<file path="src/rtl/request_conditioner_if.sv">
// Bundle of raw sensor inputs, service feedback and conditioned request
// outputs exchanged between the intersection front end and the request
// conditioner. Clock and reset stay as plain ports on the modules.
interface request_conditioner_if;
  // Raw, asynchronous inputs
  logic       ped_button;
  logic       up_sensor;
  logic       down_sensor;
  logic       turn_sensor;
  // Service feedback from the intersection controller
  logic       pedestrian_green;
  logic       up_green;
  logic       down_green;
  logic       turn_green;
  // Conditioned requests
  logic       pedestrian_req;
  logic       up_req;
  logic       down_req;
  logic       turn_req;
  logic [3:0] req_urgent;

  // Side that drives sensors/greens and consumes requests
  modport master (
    output ped_button, up_sensor, down_sensor, turn_sensor,
    output pedestrian_green, up_green, down_green, turn_green,
    input  pedestrian_req, up_req, down_req, turn_req, req_urgent
  );

  // The conditioner itself
  modport slave (
    input  ped_button, up_sensor, down_sensor, turn_sensor,
    input  pedestrian_green, up_green, down_green, turn_green,
    output pedestrian_req, up_req, down_req, turn_req, req_urgent
  );
endinterface

</file>
<file path="src/rtl/request_conditioner.sv">
// Request conditioner: synchronises and debounces four raw sensor inputs,
// turns them into sticky service requests that hold until the matching
// green is granted, ages pending requests and flags starvation.
// Channel index: [0]=pedestrian [1]=up [2]=down [3]=turn.
module request_conditioner #(
  parameter int          DEBOUNCE_CYCLES = 4,
  parameter int          MAX_WAIT        = 255,
  parameter int          WAIT_W          = 8,
  parameter logic [3:0]  LEVEL_MASK      = 4'b1110
) (
  input  logic                 clock,
  input  logic                 reset,
  request_conditioner_if.slave bus
);

  localparam int NCH   = 4;
  // A single-cycle debounce still needs a one-bit counter to stay legal.
  localparam int CNT_W = (DEBOUNCE_CYCLES > 1) ? $clog2(DEBOUNCE_CYCLES) : 1;

  localparam logic [CNT_W-1:0]  CNT_LAST = CNT_W'(DEBOUNCE_CYCLES - 1);
  localparam logic [CNT_W-1:0]  CNT_ONE  = CNT_W'(1);
  localparam logic [WAIT_W-1:0] AGE_MAX  = WAIT_W'(MAX_WAIT);
  localparam logic [WAIT_W-1:0] AGE_ONE  = WAIT_W'(1);

  // Channel-vector views of the interface
  logic [NCH-1:0] raw;
  logic [NCH-1:0] green;

  assign raw   = {bus.turn_sensor, bus.down_sensor, bus.up_sensor, bus.ped_button};
  assign green = {bus.turn_green, bus.down_green, bus.up_green, bus.pedestrian_green};

  // State
  logic [NCH-1:0]    s1_q, s2_q;
  logic [NCH-1:0]    deb_q, deb_d;
  logic [NCH-1:0]    deb_prev_q;
  logic [CNT_W-1:0]  cnt_q [NCH];
  logic [CNT_W-1:0]  cnt_d [NCH];
  logic [NCH-1:0]    req_q, req_d;
  logic [WAIT_W-1:0] age_q [NCH];
  logic [WAIT_W-1:0] age_d [NCH];
  logic [NCH-1:0]    set_w;

  // Two-flop synchroniser plus the previous debounced level for edge detect
  always_ff @(posedge clock or negedge reset) begin
    if (!reset) begin
      s1_q       <= '0;
      s2_q       <= '0;
      deb_prev_q <= '0;
    end else begin
      // NOTE: state uses non-blocking assignments so every flop samples the
      // pre-edge value of its source, which is what makes s1->s2 a real chain.
      s1_q       <= raw;
      s2_q       <= s1_q;
      deb_prev_q <= deb_q;
    end
  end

  // Next-state for debounce, request and wait-age per channel
  always_comb begin
    // NOTE: every combinational output is given a default before any branch,
    // so no path leaves a value unassigned and no latch is inferred.
    deb_d = deb_q;
    req_d = req_q;
    set_w = '0;
    for (int i = 0; i < NCH; i++) begin
      cnt_d[i] = cnt_q[i];
      age_d[i] = age_q[i];
    end

    for (int i = 0; i < NCH; i++) begin
      // Debounce: a new level must persist DEBOUNCE_CYCLES synced samples.
      if (s2_q[i] == deb_q[i]) begin
        cnt_d[i] = '0;
      end else if (cnt_q[i] == CNT_LAST) begin
        deb_d[i] = s2_q[i];
        cnt_d[i] = '0;
      end else begin
        cnt_d[i] = cnt_q[i] + CNT_ONE;
      end

      // Loops request while occupied; buttons request once per press.
      if (LEVEL_MASK[i]) set_w[i] = deb_q[i];
      else               set_w[i] = deb_q[i] & ~deb_prev_q[i];

      // Green grant clears and wins over a simultaneous set.
      if (green[i])      req_d[i] = 1'b0;
      else if (set_w[i]) req_d[i] = 1'b1;

      // Wait age counts only while a request is pending and unserved.
      if (!req_q[i] || green[i])  age_d[i] = '0;
      else if (age_q[i] != AGE_MAX) age_d[i] = age_q[i] + AGE_ONE;
    end
  end

  // Debounce, request and wait-age registers
  always_ff @(posedge clock or negedge reset) begin
    if (!reset) begin
      deb_q <= '0;
      req_q <= '0;
      // NOTE: the per-channel counter arrays are control state, not storage,
      // so they are cleared by reset like any other flop.
      for (int i = 0; i < NCH; i++) begin
        cnt_q[i] <= '0;
        age_q[i] <= '0;
      end
    end else begin
      deb_q <= deb_d;
      req_q <= req_d;
      for (int i = 0; i < NCH; i++) begin
        cnt_q[i] <= cnt_d[i];
        age_q[i] <= age_d[i];
      end
    end
  end

  // Outputs are driven purely from flops
  always_comb begin
    bus.pedestrian_req = req_q[0];
    bus.up_req         = req_q[1];
    bus.down_req       = req_q[2];
    bus.turn_req       = req_q[3];
    for (int i = 0; i < NCH; i++) begin
      bus.req_urgent[i] = req_q[i] && (age_q[i] == AGE_MAX);
    end
  end

endmodule

</file>
<file path="src/flat_wrapper.sv">
// flat-port wrapper written by rule: the top's interface ports become plain ports
module request_conditioner_flat 
#(
  parameter int          DEBOUNCE_CYCLES = 4,
  parameter int          MAX_WAIT        = 255,
  parameter int          WAIT_W          = 8,
  parameter logic [3:0]  LEVEL_MASK      = 4'b1110
)
  (clock, reset, bus_ped_button, bus_up_sensor, bus_down_sensor, bus_turn_sensor, bus_pedestrian_green, bus_up_green, bus_down_green, bus_turn_green, bus_pedestrian_req, bus_up_req, bus_down_req, bus_turn_req, bus_req_urgent);
  request_conditioner_if bus_i ();
  input  logic clock;
  input  logic reset;
  input wire logic [$bits(bus_i.ped_button)-1:0] bus_ped_button;
  input wire logic [$bits(bus_i.up_sensor)-1:0] bus_up_sensor;
  input wire logic [$bits(bus_i.down_sensor)-1:0] bus_down_sensor;
  input wire logic [$bits(bus_i.turn_sensor)-1:0] bus_turn_sensor;
  input wire logic [$bits(bus_i.pedestrian_green)-1:0] bus_pedestrian_green;
  input wire logic [$bits(bus_i.up_green)-1:0] bus_up_green;
  input wire logic [$bits(bus_i.down_green)-1:0] bus_down_green;
  input wire logic [$bits(bus_i.turn_green)-1:0] bus_turn_green;
  output wire logic [$bits(bus_i.pedestrian_req)-1:0] bus_pedestrian_req;
  output wire logic [$bits(bus_i.up_req)-1:0] bus_up_req;
  output wire logic [$bits(bus_i.down_req)-1:0] bus_down_req;
  output wire logic [$bits(bus_i.turn_req)-1:0] bus_turn_req;
  output wire logic [$bits(bus_i.req_urgent)-1:0] bus_req_urgent;
  assign bus_i.ped_button = bus_ped_button;
  assign bus_i.up_sensor = bus_up_sensor;
  assign bus_i.down_sensor = bus_down_sensor;
  assign bus_i.turn_sensor = bus_turn_sensor;
  assign bus_i.pedestrian_green = bus_pedestrian_green;
  assign bus_i.up_green = bus_up_green;
  assign bus_i.down_green = bus_down_green;
  assign bus_i.turn_green = bus_turn_green;
  assign bus_pedestrian_req = bus_i.pedestrian_req;
  assign bus_up_req = bus_i.up_req;
  assign bus_down_req = bus_i.down_req;
  assign bus_turn_req = bus_i.turn_req;
  assign bus_req_urgent = bus_i.req_urgent;
  request_conditioner #(.DEBOUNCE_CYCLES(DEBOUNCE_CYCLES), .MAX_WAIT(MAX_WAIT), .WAIT_W(WAIT_W), .LEVEL_MASK(LEVEL_MASK)) u_core (.clock(clock), .reset(reset), .bus(bus_i));
endmodule
</file>
<file path="config.mk">
export PLATFORM = ihp-sg13g2
export DESIGN_NAME = request_conditioner_flat
export DESIGN_NICKNAME = d
export VERILOG_FILES = /design/src/rtl/request_conditioner_if.sv /design/src/rtl/request_conditioner.sv /design/src/flat_wrapper.sv
export SDC_FILE = /design/constraint.sdc
export NUM_CORES = 1
export LEC_CHECK = 0
export ABC_AREA = 1
export BUFFER_PORTS_ARGS = -buffer_cell sg13g2_buf_4
export CORE_MARGIN = 25
export CORE_UTILIZATION = 62
export DETAILED_ROUTE_END_ITERATION = 12
export PLACE_DENSITY = 0.88
export SYNTH_ARGS = -nofsm -noshare
export SYNTH_HDL_FRONTEND = slang
export SYNTH_SLANG_ARGS = --single-unit
</file>
<file path="constraint.sdc">
create_clock -name clock -period 2 [get_ports clock]
set_clock_uncertainty 0.15 [all_clocks]
set_input_delay 0.2 -clock clock [delete_from_list [all_inputs] [get_ports clock]]
set_output_delay 0.2 -clock clock [all_outputs]
set_load 0.02 [all_outputs]
</file>
After elaboration in Yosys (flattened, before gate mapping)
Cells that the tools add are included.
{ "word_totals": {"memories": 0, "latchBits": 0, "regBits": 57, "ramBits": 0, "wordCells": 97, "mem_bits_ro": 0, "out_inout_bits": 8, "input_bits": 10} }
{ "classes": {"bitwise": 6, "reduce_logical": 24, "n_div": 0, "shifts": 0, "eq_ne": 16, "n_addsub": 8, "magnitude_cmp": 0, "mux": 24, "multipliers": 0} }
{ "op_table": {"columns": ["operator", "count"], "rows": [
  ["8-bit 2-to-1 mux", 8],
  ["8-bit by 1-bit adder with 8-bit output (second input constant)", 4],
  ["8-bit equality test (second input constant)", 4],
  ["8-bit != test (second input constant)", 4],
  ["2-bit 2-to-1 mux", 8],
  ["2-bit nonzero test", 8],
  ["2-bit by 1-bit adder with 2-bit output (second input constant)", 4],
  ["2-bit equality test (second input constant)", 4],
  ["1-bit 2-to-1 mux", 8],
  ["2-bit AND reduction", 4],
  ["1-bit inverter", 5],
  ["1-bit equality test", 4],
  ["1-bit logical AND", 4],
  ["1-bit logical NOT", 4],
  ["1-bit logical OR", 4],
  ["1-bit AND", 1]
]} }

Depth between registers and ports, before layout
Gate-level depths: netlist of run 1.
{ "depth": {"ltp_word": 4, "mapped_depth": 7, "depth_no_buf": 7} }

Worst setup path before layout of run 1
No wires, ideal clock.
{ "synth_timing": {"path_type": "register to output", "from": "register u_core.age_q[0] (netlist name)", "to": "output bus_req_urgent[3]", "arrival_time_ns": 0.855, "stages_incl_launch_ff": 7, "required_ns": 1.650, "n_path_buf": 0, "setup_slack_ns": 0.795, "path_cell_list": "dfrbpq_1 -> nand3_1 -> nor2_2 -> nand2b_1 -> nor2b_2 -> nand2_1 -> nor2_1"} }
{ "synth_between": {"elab_chain_len": 2} }
{ "synth_lines": {"columns": ["item", "line", "text"], "rows": [
  ["start, declared", "request_conditioner.sv:39", "logic [WAIT_W-1:0] age_q [NCH];"],
  ["start signal, assigned by index", "request_conditioner.sv:111", "age_q[i] <= age_d[i];"],
  ["8-bit equality test", "request_conditioner.sv:123", "bus.req_urgent[i] = req_q[i] && (age_q[i] == AGE_MAX);"],
  ["1-bit logical AND", "request_conditioner.sv:123", null],
  ["end, declared", "flat_wrapper.sv:25", "output wire logic [$bits(bus_i.req_urgent)-1:0] bus_req_urgent;"]
]} }
No other way between the ends.

Final worst setup path of run 1
{ "layout_timing": {"from": "register u_core.age_q[8] (netlist name)", "to": "output bus_req_urgent[2]"} }
Same word-level chain as after synthesis.

==> flow_metrics.tcl, run 1 <==
set metrics [dict create \
    multiInputGateArea_mm2 0.00132 \
    p_sw_share_pct 17.2 \
    vias 1715 \
    rsz0062_at_grt "false" \
    p_clk_share_pct 31.2 \
    violations "max-fanout violations" \
    maxCapViolations 0 \
    synthTopCellsByArea "dfrbpq_1 65%, nand2_1 5.7%, a21oi_1 4.6%" \
    total_power_mw 2.99 \
    cp.required_ns 1.65 \
    fillCellCount 241 \
    cellPowerDensity_mw_per_mm2 576 \
    crit_arrival_ns 1.42 \
    ys_ff_latch 57 \
    die-area_mm2 0.0178 \
    fin_crit_sh_pct 88.4 \
    grt_max_degree 17 \
    syn_to_final_growth_pct 20.9 \
    cts-buffers-inserted 17 \
    synth.avg_cell_area_um2 17.8 \
    final_net_count 306 \
    clock.fmax_mhz 566 \
    core_area_mm2 0.00655 \
    dieHeight_um 133 \
    status "finished with violations" \
    syn-num-nets 251 \
    drt_iter0_drc 142 \
    synth.largest_area_cell "dfrbpq_1" \
    fin_setup_tns_ns 0 \
    slowest_delay_ns 0.22 \
    internal-power_mw 2.47 \
    antenna_found_initial 0 \
    crit_family "simple AND/OR/NAND/NOR gates" \
    critical_path_class "reg2out" \
    hold_class "reg2reg" \
    wl_per_cell_um 20.4 \
    synth_cells 241 \
    cp.buffers_inverters 1 \
    postCtsSetupBuffers 0 \
    tightest_slew_ns 0.344 \
    switchingPower_uw 514 \
    drtAntennaViolNets 0 \
    clkTransAtPathRegs_ns 0.03 \
    taps 0 \
    cellLeakagePower_nw 126 \
    drt_pass1_iterations 4 \
    globalRouteTotalUtil_pct 5.37 \
    grt_pass1_vias 1744 \
    drv_fanout 1 \
    r2r_slack_ns 0.68 \
    layout-drive-gt1-share_pct 14.3 \
    path_max_fanout 4 \
    drt_wl_total_um 6130 \
    yosys_warnings 1 \
    crit_path_top_delay_cell "dfrbpq_1" \
    rows 21 \
    clock-sinks 57 \
    h-tree-depth 4 \
    cts.path.max_buffers 2 \
    drv_slew 0 \
    place_congestion 0.473 \
    synth.distinct_cells 16 \
    period_needed_ns 1.77 \
    cts-resized-gates 0 \
    place_hpwl_um 4460 \
    seq_area_frac_synth_pct 65.0 \
    cts_hold_buffers 9 \
    endpoint_kind "primary output" \
    ios 18 \
    yosysTopAreaCellShare_pct 65.0 \
    grt_pass1_wl_um 10500 \
    avgViaCountPerCell 5.70 \
    root_buffer "buf_4" \
    seqPwrFrac_pct 60.7 \
    cts_tree "done" \
    grt_overflow_total 0 \
    finalSetupViolCount 0 \
    portBuffers 17 \
    ir_drop_uv 4070 \
    final_util_pct 79.2 \
    comb_power_share_pct 8.0 \
    synth_area_mm2 0.00429 \
    n_antenna_cell 0 \
    cp_cell_sequence "nand3_1, nor2_2, nand2b_1, nor2b_2, nand2_1, nor2_1, buf_4" \
    slew_headroom_pct 86.3 \
    critPathLaunchType "flop" \
    initial_core_util_pct 65.5 \
    drc_errors 0 \
    die_x_um 133 \
    hold_viol_final 0 \
    clock_latency_ns 0.32 \
    seq_area_mm2 0.00279 \
]
==> Yosys cell counts <==
cell,instances
dfrbpq_1,57
nand4_1,1
nor3_1,8
inv_1,34
o21ai_1,12
mux2_1,1
nor2b_2,3
nand2_1,34
nand2_2,1
nand2b_1,15
nor3_2,2
a21oi_1,22
nor2_2,3
nor2_1,26
xnor2_1,4
nand3_1,18
==> power by group through the flow <==
| stage | clock (mW) | sequential [mW] | combinational, mW |
|---|---|---|---|
| 6_report | 0.934 | 1.81 | 0.240 |
| 5_1_grt | 1.01 | 1.83 | 0.277 |
| 4_1_cts | 0.948 | 1.81 | 0.244 |
| 3_5_place_dp | 0 | 1.83 | 0.230 |
| 3_3_place_gp | 0 | 1.82 | 0.217 |
| 2_1_floorplan | 0 | 1.83 | 0.129 |
==> logic make-up (layout without fill, tap and decap cells) <==
| kind of cell | count (synthesis) | after routing | synth area share, % |
|---|---|---|---|
| AOI/OAI and AO/OA | 34 | 34 | 7.18 |
| xor gates and xnor gates | 4 | 4 | 1.35 |
| buffers and inverters | 34 | 94 | 4.31 |
| DFF | 57 | 57 | 65.0 |
| muxes | 1 | 1 | 0.422 |
| and+or+nand+nor | 111 | 111 | 21.7 |
==> layout by cell type (no fill, tap or decap), types with 10 or more instances in the layout <==
cell type,count
buf_8,16
nor2_1,26
nand2b_1,15
o21ai_1,12
nand3_1,18
inv_1,41
nand2_1,34
buf_1,10
a21oi_1,22
buf_4,18
dfrbpq_1,57
==> area by class of cell <==
| cell class | instances | share of cell area, % |
|---|---|---|
| clock buffers | 17 | 7.55 |
| clock inverters | 7 | 0.734 |
| inverters | 34 | 3.57 |
| multi-input cells | 150 | 25.4 |
| flip-flops and latches | 57 | 53.8 |
| repair buffers | 36 | 8.98 |
==> flip-flops by register name, summed over array words and instances, names as in the netlist <==
signal	cells
u_core.age_q	32
u_core.cnt_q	8
u_core.deb_prev_q	1
u_core.deb_q	4
u_core.req_q	4
u_core.s1_q	4
u_core.s2_q	4
==> worst reg2reg max path: cells and delay by family, from the launching register on <==
kind	cells	stage delay, ns
and+or+nand+nor	3	0.70
AOI/OAI and AO/OA	1	0.13
DFF	1	0.21
==> per-layer routing <==
| metal | track usage (%) | wire length [µm] |
|---|---|---|
| Metal4 | 0 | 202 |
| Metal2 | 14.8 | 3520 |
| Metal3 | 7.57 | 2400 |
| Metal5 | 0 | 0 |
==> path summary, 6_finish.rpt <==
kind                                        from                end  cells after the start
worst max-delay path             u_core.age_q[8]  bus_req_urgent[2]                      7
worst min-delay path              u_core.s1_q[0]     u_core.s2_q[0]                      0
worst max register to register  u_core.age_q[16]   u_core.age_q[20]                      4
worst min register to register    u_core.s1_q[0]     u_core.s2_q[0]                      0
max in group asynchronous                  reset    u_core.req_q[1]                      4
min in group asynchronous                  reset    u_core.cnt_q[1]                      2
==> stage by stage <==
| stage | hold slack [ns] | worst slack (ns) | instance area, µm² | cells |
|---|---|---|---|---|
| 5_1_grt | 0.0533 | 0.0401 | 5190 | 301 |
| 3_3_place_gp | 0.0346 | 0.721 | 4610 | 268 |
| 2_1_floorplan | 0.0336 | 0.795 | 4290 | 241 |
| 3_5_place_dp | 0.0360 | 0.635 | 4610 | 268 |
| 4_1_cts | 0.0451 | 0.285 | 5190 | 301 |
| 6_report | 0.0444 | 0.232 | 5190 | 301 |
No activity file was read; power rests on OpenSTA's default activity.
==> run 2: changes to the inputs <==
--- a/config.mk
+++ b/config.mk
@@ -7,8 +7,9 @@
 export LEC_CHECK = 0
 export ABC_AREA = 1
 export BUFFER_PORTS_ARGS = -buffer_cell sg13g2_buf_4
-export CORE_MARGIN = 25
+export CORE_MARGIN = 22
 export CORE_UTILIZATION = 62
+export CTS_CLUSTER_SIZE = 4
 export DETAILED_ROUTE_END_ITERATION = 12
 export PLACE_DENSITY = 0.88
 export SYNTH_ARGS = -nofsm -noshare
==> constraint.sdc (replaced) <==
create_clock -name clock -period 2 [get_ports clock]
set_clock_uncertainty 0.15 [all_clocks]
set_input_delay 0.2 -clock clock [delete_from_list [all_inputs] [get_ports clock]]
set_output_delay 0.2 -clock clock [all_outputs]
set_load 0.01 [all_outputs]
==> run 2 against run 1 <==
The run still ends with max-fanout violations unresolved. Wire length up 1.8%. Setup slack better by 0.039 ns. Flip-flop and latch count unchanged. Power is 0.28% lower. First-iteration DRC count decreased by 46%. Final area is 0.14% lower. Critical path depth did not move. Clock power shrank 0.4%. Register-to-register slack hardly changed. Clock-buffer cell count did not move. Largest cell class unchanged.
==> flow_metrics.tcl, run 2 (synthesized netlist as in run 1, its figures left out) <==
set metrics [dict create \
    dpl-instance-area_mm2 0.00461 \
    dieHeight_um 127 \
    place_congestion 0.474 \
    status "finished with violations" \
    drt_pass1_iterations 4 \
    die_x_um 127 \
    fin_setup_tns_ns 0 \
    seqPwrFrac_pct 61.0 \
    critPathLaunchType "flop" \
    root_buffer "buf_4" \
    comb_power_share_pct 7.8 \
    clock-sinks 57 \
    layout-drive-gt1-share_pct 14.3 \
    largest-register "u_core.age_q" \
    hold_viol_final 0 \
    drt_wl_total_um 6240 \
    final_common_cell "dfrbpq_1" \
    rows 21 \
    ios 18 \
    endpoint_kind "primary output" \
    drv_slew 0 \
    drv_fanout 1 \
    final_util_pct 78.6 \
    clock.fmax_mhz 578 \
    largest_reg_flops 32 \
    cellPowerDensity_mw_per_mm2 575 \
    tightest_slew_ns 0.360 \
    slowest_delay_ns 0.21 \
    violations "max-fanout violations" \
    globalRouteTotalUtil_pct 5.82 \
    switchingPower_uw 507 \
    crit_arrival_ns 1.38 \
    clkTransAtPathRegs_ns 0.03 \
    h-tree-depth 4 \
    cellLeakagePower_nw 129 \
    antenna_found_initial 0 \
    clock_latency_ns 0.32 \
    taps 0 \
    die-area_mm2 0.0162 \
    drt_iter0_drc 76 \
    cp.required_ns 1.65 \
    n_antenna_cell 0 \
    seq_area_mm2 0.00279 \
    initial_core_util_pct 65.2 \
    path_max_fanout 4 \
    hold_class "reg2reg" \
    multiInputGateArea_mm2 0.00132 \
    final_area_mm2 0.00518 \
    syn_to_final_growth_pct 20.7 \
    final_cell_mix "57 x dfrbpq_1, 41 x inv_1, 34 x nand2_1" \
    reg_top3 "u_core.age_q x32, u_core.cnt_q x8" \
    fin_crit_sh_pct 86.4 \
    ir_drop_uv 5380 \
    fillCellCount 247 \
    p_clk_share_pct 31.2 \
    final_net_count 305 \
    cts_tree "done" \
    cp_cell_sequence "nand3_1, nor2_2, nand2b_1, nor2b_2, nand2_1, nor2_1, buf_4" \
    finalSetupViolCount 0 \
    critical_path_class "reg2out" \
    avgViaCountPerCell 5.70 \
    grt_pass1_wl_um 10100 \
    grt_pass1_vias 1672 \
    period_needed_ns 1.73 \
    vias 1709 \
    grt_overflow_total 0 \
    cts.path.max_buffers 2 \
    grt_max_degree 17 \
    cts-resized-gates 0 \
    wl_per_cell_um 20.8 \
    p_sw_share_pct 17.0 \
    portBuffers 17 \
    core_area_mm2 0.00659 \
    drtAntennaViolNets 0 \
    place_hpwl_um 4150 \
    crit_path_top_delay_cell "dfrbpq_1" \
    rsz0062_at_grt "false" \
    drc_errors 0 \
    maxCapViolations 0 \
    slew_headroom_pct 85.6 \
    internal-power_mw 2.47 \
    cts-buffers-inserted 17 \
]
run 2: path summary, 6_finish.rpt:
path                                           to  slack (ns)  cells after the start             start
worst max register to register   u_core.age_q[20]        0.68                      4  u_core.age_q[16]
max in group asynchronous        u_core.age_q[23]        0.90                      4             reset
worst min-delay path               u_core.s2_q[3]        0.05                      0    u_core.s1_q[3]
min in group asynchronous         u_core.age_q[0]        0.30                      2             reset
worst max-delay path            bus_req_urgent[2]        0.27                      7   u_core.age_q[9]
worst min register to register     u_core.s2_q[3]        0.05                      0    u_core.s1_q[3]
run 2: routing by layer:
metal   routed length [µm]  global-route usage [%]
Metal2                3670                    16.0
Metal5                   0                       0
Metal3                2360                    8.18
Metal4                 210                   0.118
run 2: power groups by stage:
stage	registers, mW	logic, mW	clock network (mW)
2_1_floorplan	1.82	0.129	0
3_3_place_gp	1.82	0.207	0
3_5_place_dp	1.83	0.216	0
4_1_cts	1.82	0.233	0.945
5_1_grt	1.83	0.264	0.998
6_report	1.82	0.233	0.930
run 2: worst max-delay path: cells and delay by family (launching register included):
| kind | cells | cell delay [ns] |
|---|---|---|
| flops | 1 | 0.21 |
| buf+inv | 1 | 0.11 |
| simple gates | 6 | 0.72 |
run 2: per-stage QoR:
step | power, mW | std cells | setup slack, ns | hold WS, ns
after floorplan | 1.95 | 241 | 0.858 | 0.0336
after global placement | 2.03 | 267 | 0.721 | 0.0351
after detailed placement | 2.05 | 267 | 0.683 | 0.0360
after CTS | 3.00 | 300 | 0.287 | 0.0500
after global routing | 3.09 | 300 | 0.155 | 0.0521
final | 2.98 | 300 | 0.271 | 0.0470
run 2: final cells by class:
type | instances | share of cell area [%]
clock buffers | 17 | 7.56
clock inverters | 7 | 0.735
inverters | 34 | 3.57
multi-input cells | 150 | 25.4
flip-flops and latches | 57 | 53.9
repair buffers | 35 | 8.86
run 2: repair_timing:
item | 4_1_cts | 5_1_grt
endpoints found under the setup margin | 0 | 0
setup buffers | 0 | 0
hold buffers | 9 | 0
hold endpoints to repair | 18 | 0
==> run 3: changes to the inputs <==
--- a/config.mk
+++ b/config.mk
@@ -7,11 +7,12 @@
 export LEC_CHECK = 0
 export ABC_AREA = 1
 export BUFFER_PORTS_ARGS = -buffer_cell sg13g2_buf_4
+export CORE_ASPECT_RATIO = 0.5
 export CORE_MARGIN = 22
-export CORE_UTILIZATION = 62
+export CORE_UTILIZATION = 35
 export CTS_CLUSTER_SIZE = 4
 export DETAILED_ROUTE_END_ITERATION = 12
-export PLACE_DENSITY = 0.88
+export PLACE_DENSITY = 0.55
 export SYNTH_ARGS = -nofsm -noshare
 export SYNTH_HDL_FRONTEND = slang
 export SYNTH_SLANG_ARGS = --single-unit
==> run 3 against run 2 <==
The run still ends with max-fanout violations unresolved. Clock-buffer cell count stayed put. Sequential power barely moved. Worst hold slack worse by 0.0050 ns. Register-to-register slack better by 0.05 ns. Wire length fell by 7.2%. Clock power up 75%. Via count shrank 2.8%. Flip-flop and latch count unchanged. Die area rose by 52%. Critical path depth did not move. Final area rose by 7.2%. Sequential share of layout area fell by 3.6 points. Largest cell class unchanged. Largest power group unchanged.
==> flow_metrics.tcl, run 3 (synthesized netlist as in run 1, its figures left out) <==
set metrics [dict create \
    die-area_mm2 0.0245 \
    taps 0 \
    final_cell_mix "57 x dfrbpq_1, 41 x inv_1, 34 x nand2_1" \
    p_clk_share_pct 44.4 \
    clock.fmax_mhz 608 \
    rsz0062_at_grt "false" \
    vias 1661 \
    min_path_cells 0 \
    cts_tree "done" \
    dp.cells 268 \
    tightest_slew_ns 0.338 \
    cellLeakagePower_nw 436 \
    core_area_mm2 0.0118 \
    hold_class "reg2reg" \
    antenna_found_initial 0 \
    switchingPower_uw 604 \
    largest_reg_flops 32 \
    crit_path_top_delay_cell "dfrbpq_1" \
    cts.path.max_buffers 2 \
    wl_per_cell_um 19.2 \
    finalSetupViolCount 0 \
    fin_crit_sh_pct 82.3 \
    grt_max_degree 17 \
    place_hpwl_um 4200 \
    root_buffer "buf_8" \
    globalRoute.busiestLayer "Metal2" \
    grt_overflow_total 0 \
    total_power_mw 3.67 \
    seqPwrFrac_pct 49.4 \
    critPathLaunchType "flop" \
    p_sw_share_pct 16.4 \
    slowest_delay_ns 0.21 \
    grt_use_metal2_pct 9.86 \
    cts-resized-gates 0 \
    hold_viol_final 0 \
    ios 18 \
    n_antenna_cell 0 \
    cp.required_ns 1.65 \
    drv_fanout 1 \
    cp_cell_sequence "nand3_1, nor2_2, nand2b_1, nor2b_2, nand2_1, nor2_1, buf_4" \
    final_util_pct 47.0 \
    fin_setup_tns_ns 0 \
    r2r_slack_ns 0.73 \
    fin_cells 301 \
    endpoint_kind "primary output" \
    reg_top3 "u_core.age_q x32, u_core.cnt_q x8" \
    dieHeight_um 122 \
    drv_slew 0 \
    grt_util_metal4_pct 0 \
    initial_core_util_pct 36.3 \
    layout-drive-gt1-share_pct 15.0 \
    dpl-instance-area_mm2 0.00462 \
    slew_headroom_pct 86.5 \
    comb_power_share_pct 6.2 \
    rows 20 \
    final_net_count 306 \
    final_area_mm2 0.00556 \
    h-tree-depth 4 \
    postCtsSetupBuffers 0 \
    clock_latency_ns 0.29 \
    metal3_usage_pct 5.43 \
    period_needed_ns 1.65 \
    maxCapViolations 0 \
    place_congestion 0.460 \
    violations "max-fanout violations" \
    globalRouteTotalUtil_pct 3.67 \
    layout_setup_ws_ns 0.355 \
    cts_hold_buffers 9 \
    pre_cts_ws_ns 0.643 \
    drt_wl_total_um 5790 \
    ir_drop_uv 5030 \
    crit_end "bus_req_urgent[3]" \
    clock-sinks 57 \
    portBuffers 17 \
    drtAntennaViolNets 0 \
    grt_pass1_vias 1765 \
    largest-register "u_core.age_q" \
    drt_iter0_drc 66 \
    cellPowerDensity_mw_per_mm2 661 \
    grt_pass1_wl_um 10000 \
    syn_to_final_growth_pct 29.4 \
    crit_arrival_ns 1.30 \
    r2r-end "u_core.age_q[21]" \
    status "finished with violations" \
    internal-power_mw 3.07 \
    avgViaCountPerCell 5.52 \
    drc_errors 0 \
    drt_pass1_iterations 4 \
    path_max_fanout 4 \
    final_common_cell "dfrbpq_1" \
    die_x_um 201 \
    whs_ns 0.0420 \
    clkTransAtPathRegs_ns 0.03 \
    critPathLaunch "u_core.age_q[0]" \
    critical_path_class "reg2out" \
    cts-buffers-inserted 17 \
    reg2reg_from "u_core.age_q[16]" \
    worstRegToRegCells 4 \
]
## run 3: cell count changes in the layout (fill, tap and decap cells not counted)
cell    change
buf_2       +1
buf_16     +16
buf_1       -1
buf_8      -15
## run 3: how the worst min path moves through the flow
stage | from | to | slack [ns]
finish | u_core.s1_q[2] | u_core.s2_q[2] | 0.04
global route | u_core.s1_q[2] | u_core.s2_q[2] | 0.05
CTS | u_core.s1_q[1] | u_core.s2_q[1] | 0.04
detailed placement | u_core.s1_q[2] | u_core.s2_q[2] | 0.03
global placement | u_core.s1_q[3] | u_core.s2_q[3] | 0.04
floorplan | u_core.s1_q[0] | u_core.s2_q[0] | 0.03
## run 3: power groups by stage
| stage | Sequential (mW) | Combinational, mW | Clock, mW |
|---|---|---|---|
| 2_1_floorplan | 1.82 | 0.129 | 0 |
| 3_3_place_gp | 1.82 | 0.212 | 0 |
| 3_5_place_dp | 1.83 | 0.220 | 0 |
| 4_1_cts | 1.82 | 0.235 | 1.66 |
| 5_1_grt | 1.83 | 0.261 | 1.70 |
| 6_report | 1.81 | 0.227 | 1.63 |
## run 3: cell type report
cell class	count	area (µm²)
multi-input cells	150	1320
clock buffers	17	749
inverters	34	185
flip-flops and latches	57	2790
fillers	663	6270
repair buffers	36	475
clock inverters	7	38.1
## run 3: metal layers
layer	wire length, µm	share of wire, %	vias to the layer above
Metal1	-	-	940
Metal2	3390	59	708
Metal3	2330	40	13
Metal4	65	1.1	0
Metal5	0	0	-
## run 3: critical path: cells and delay by family (launching register included)
family	cells	cell delay (ns)
buf+inv	1	0.11
flops	1	0.21
simple gates	6	0.69
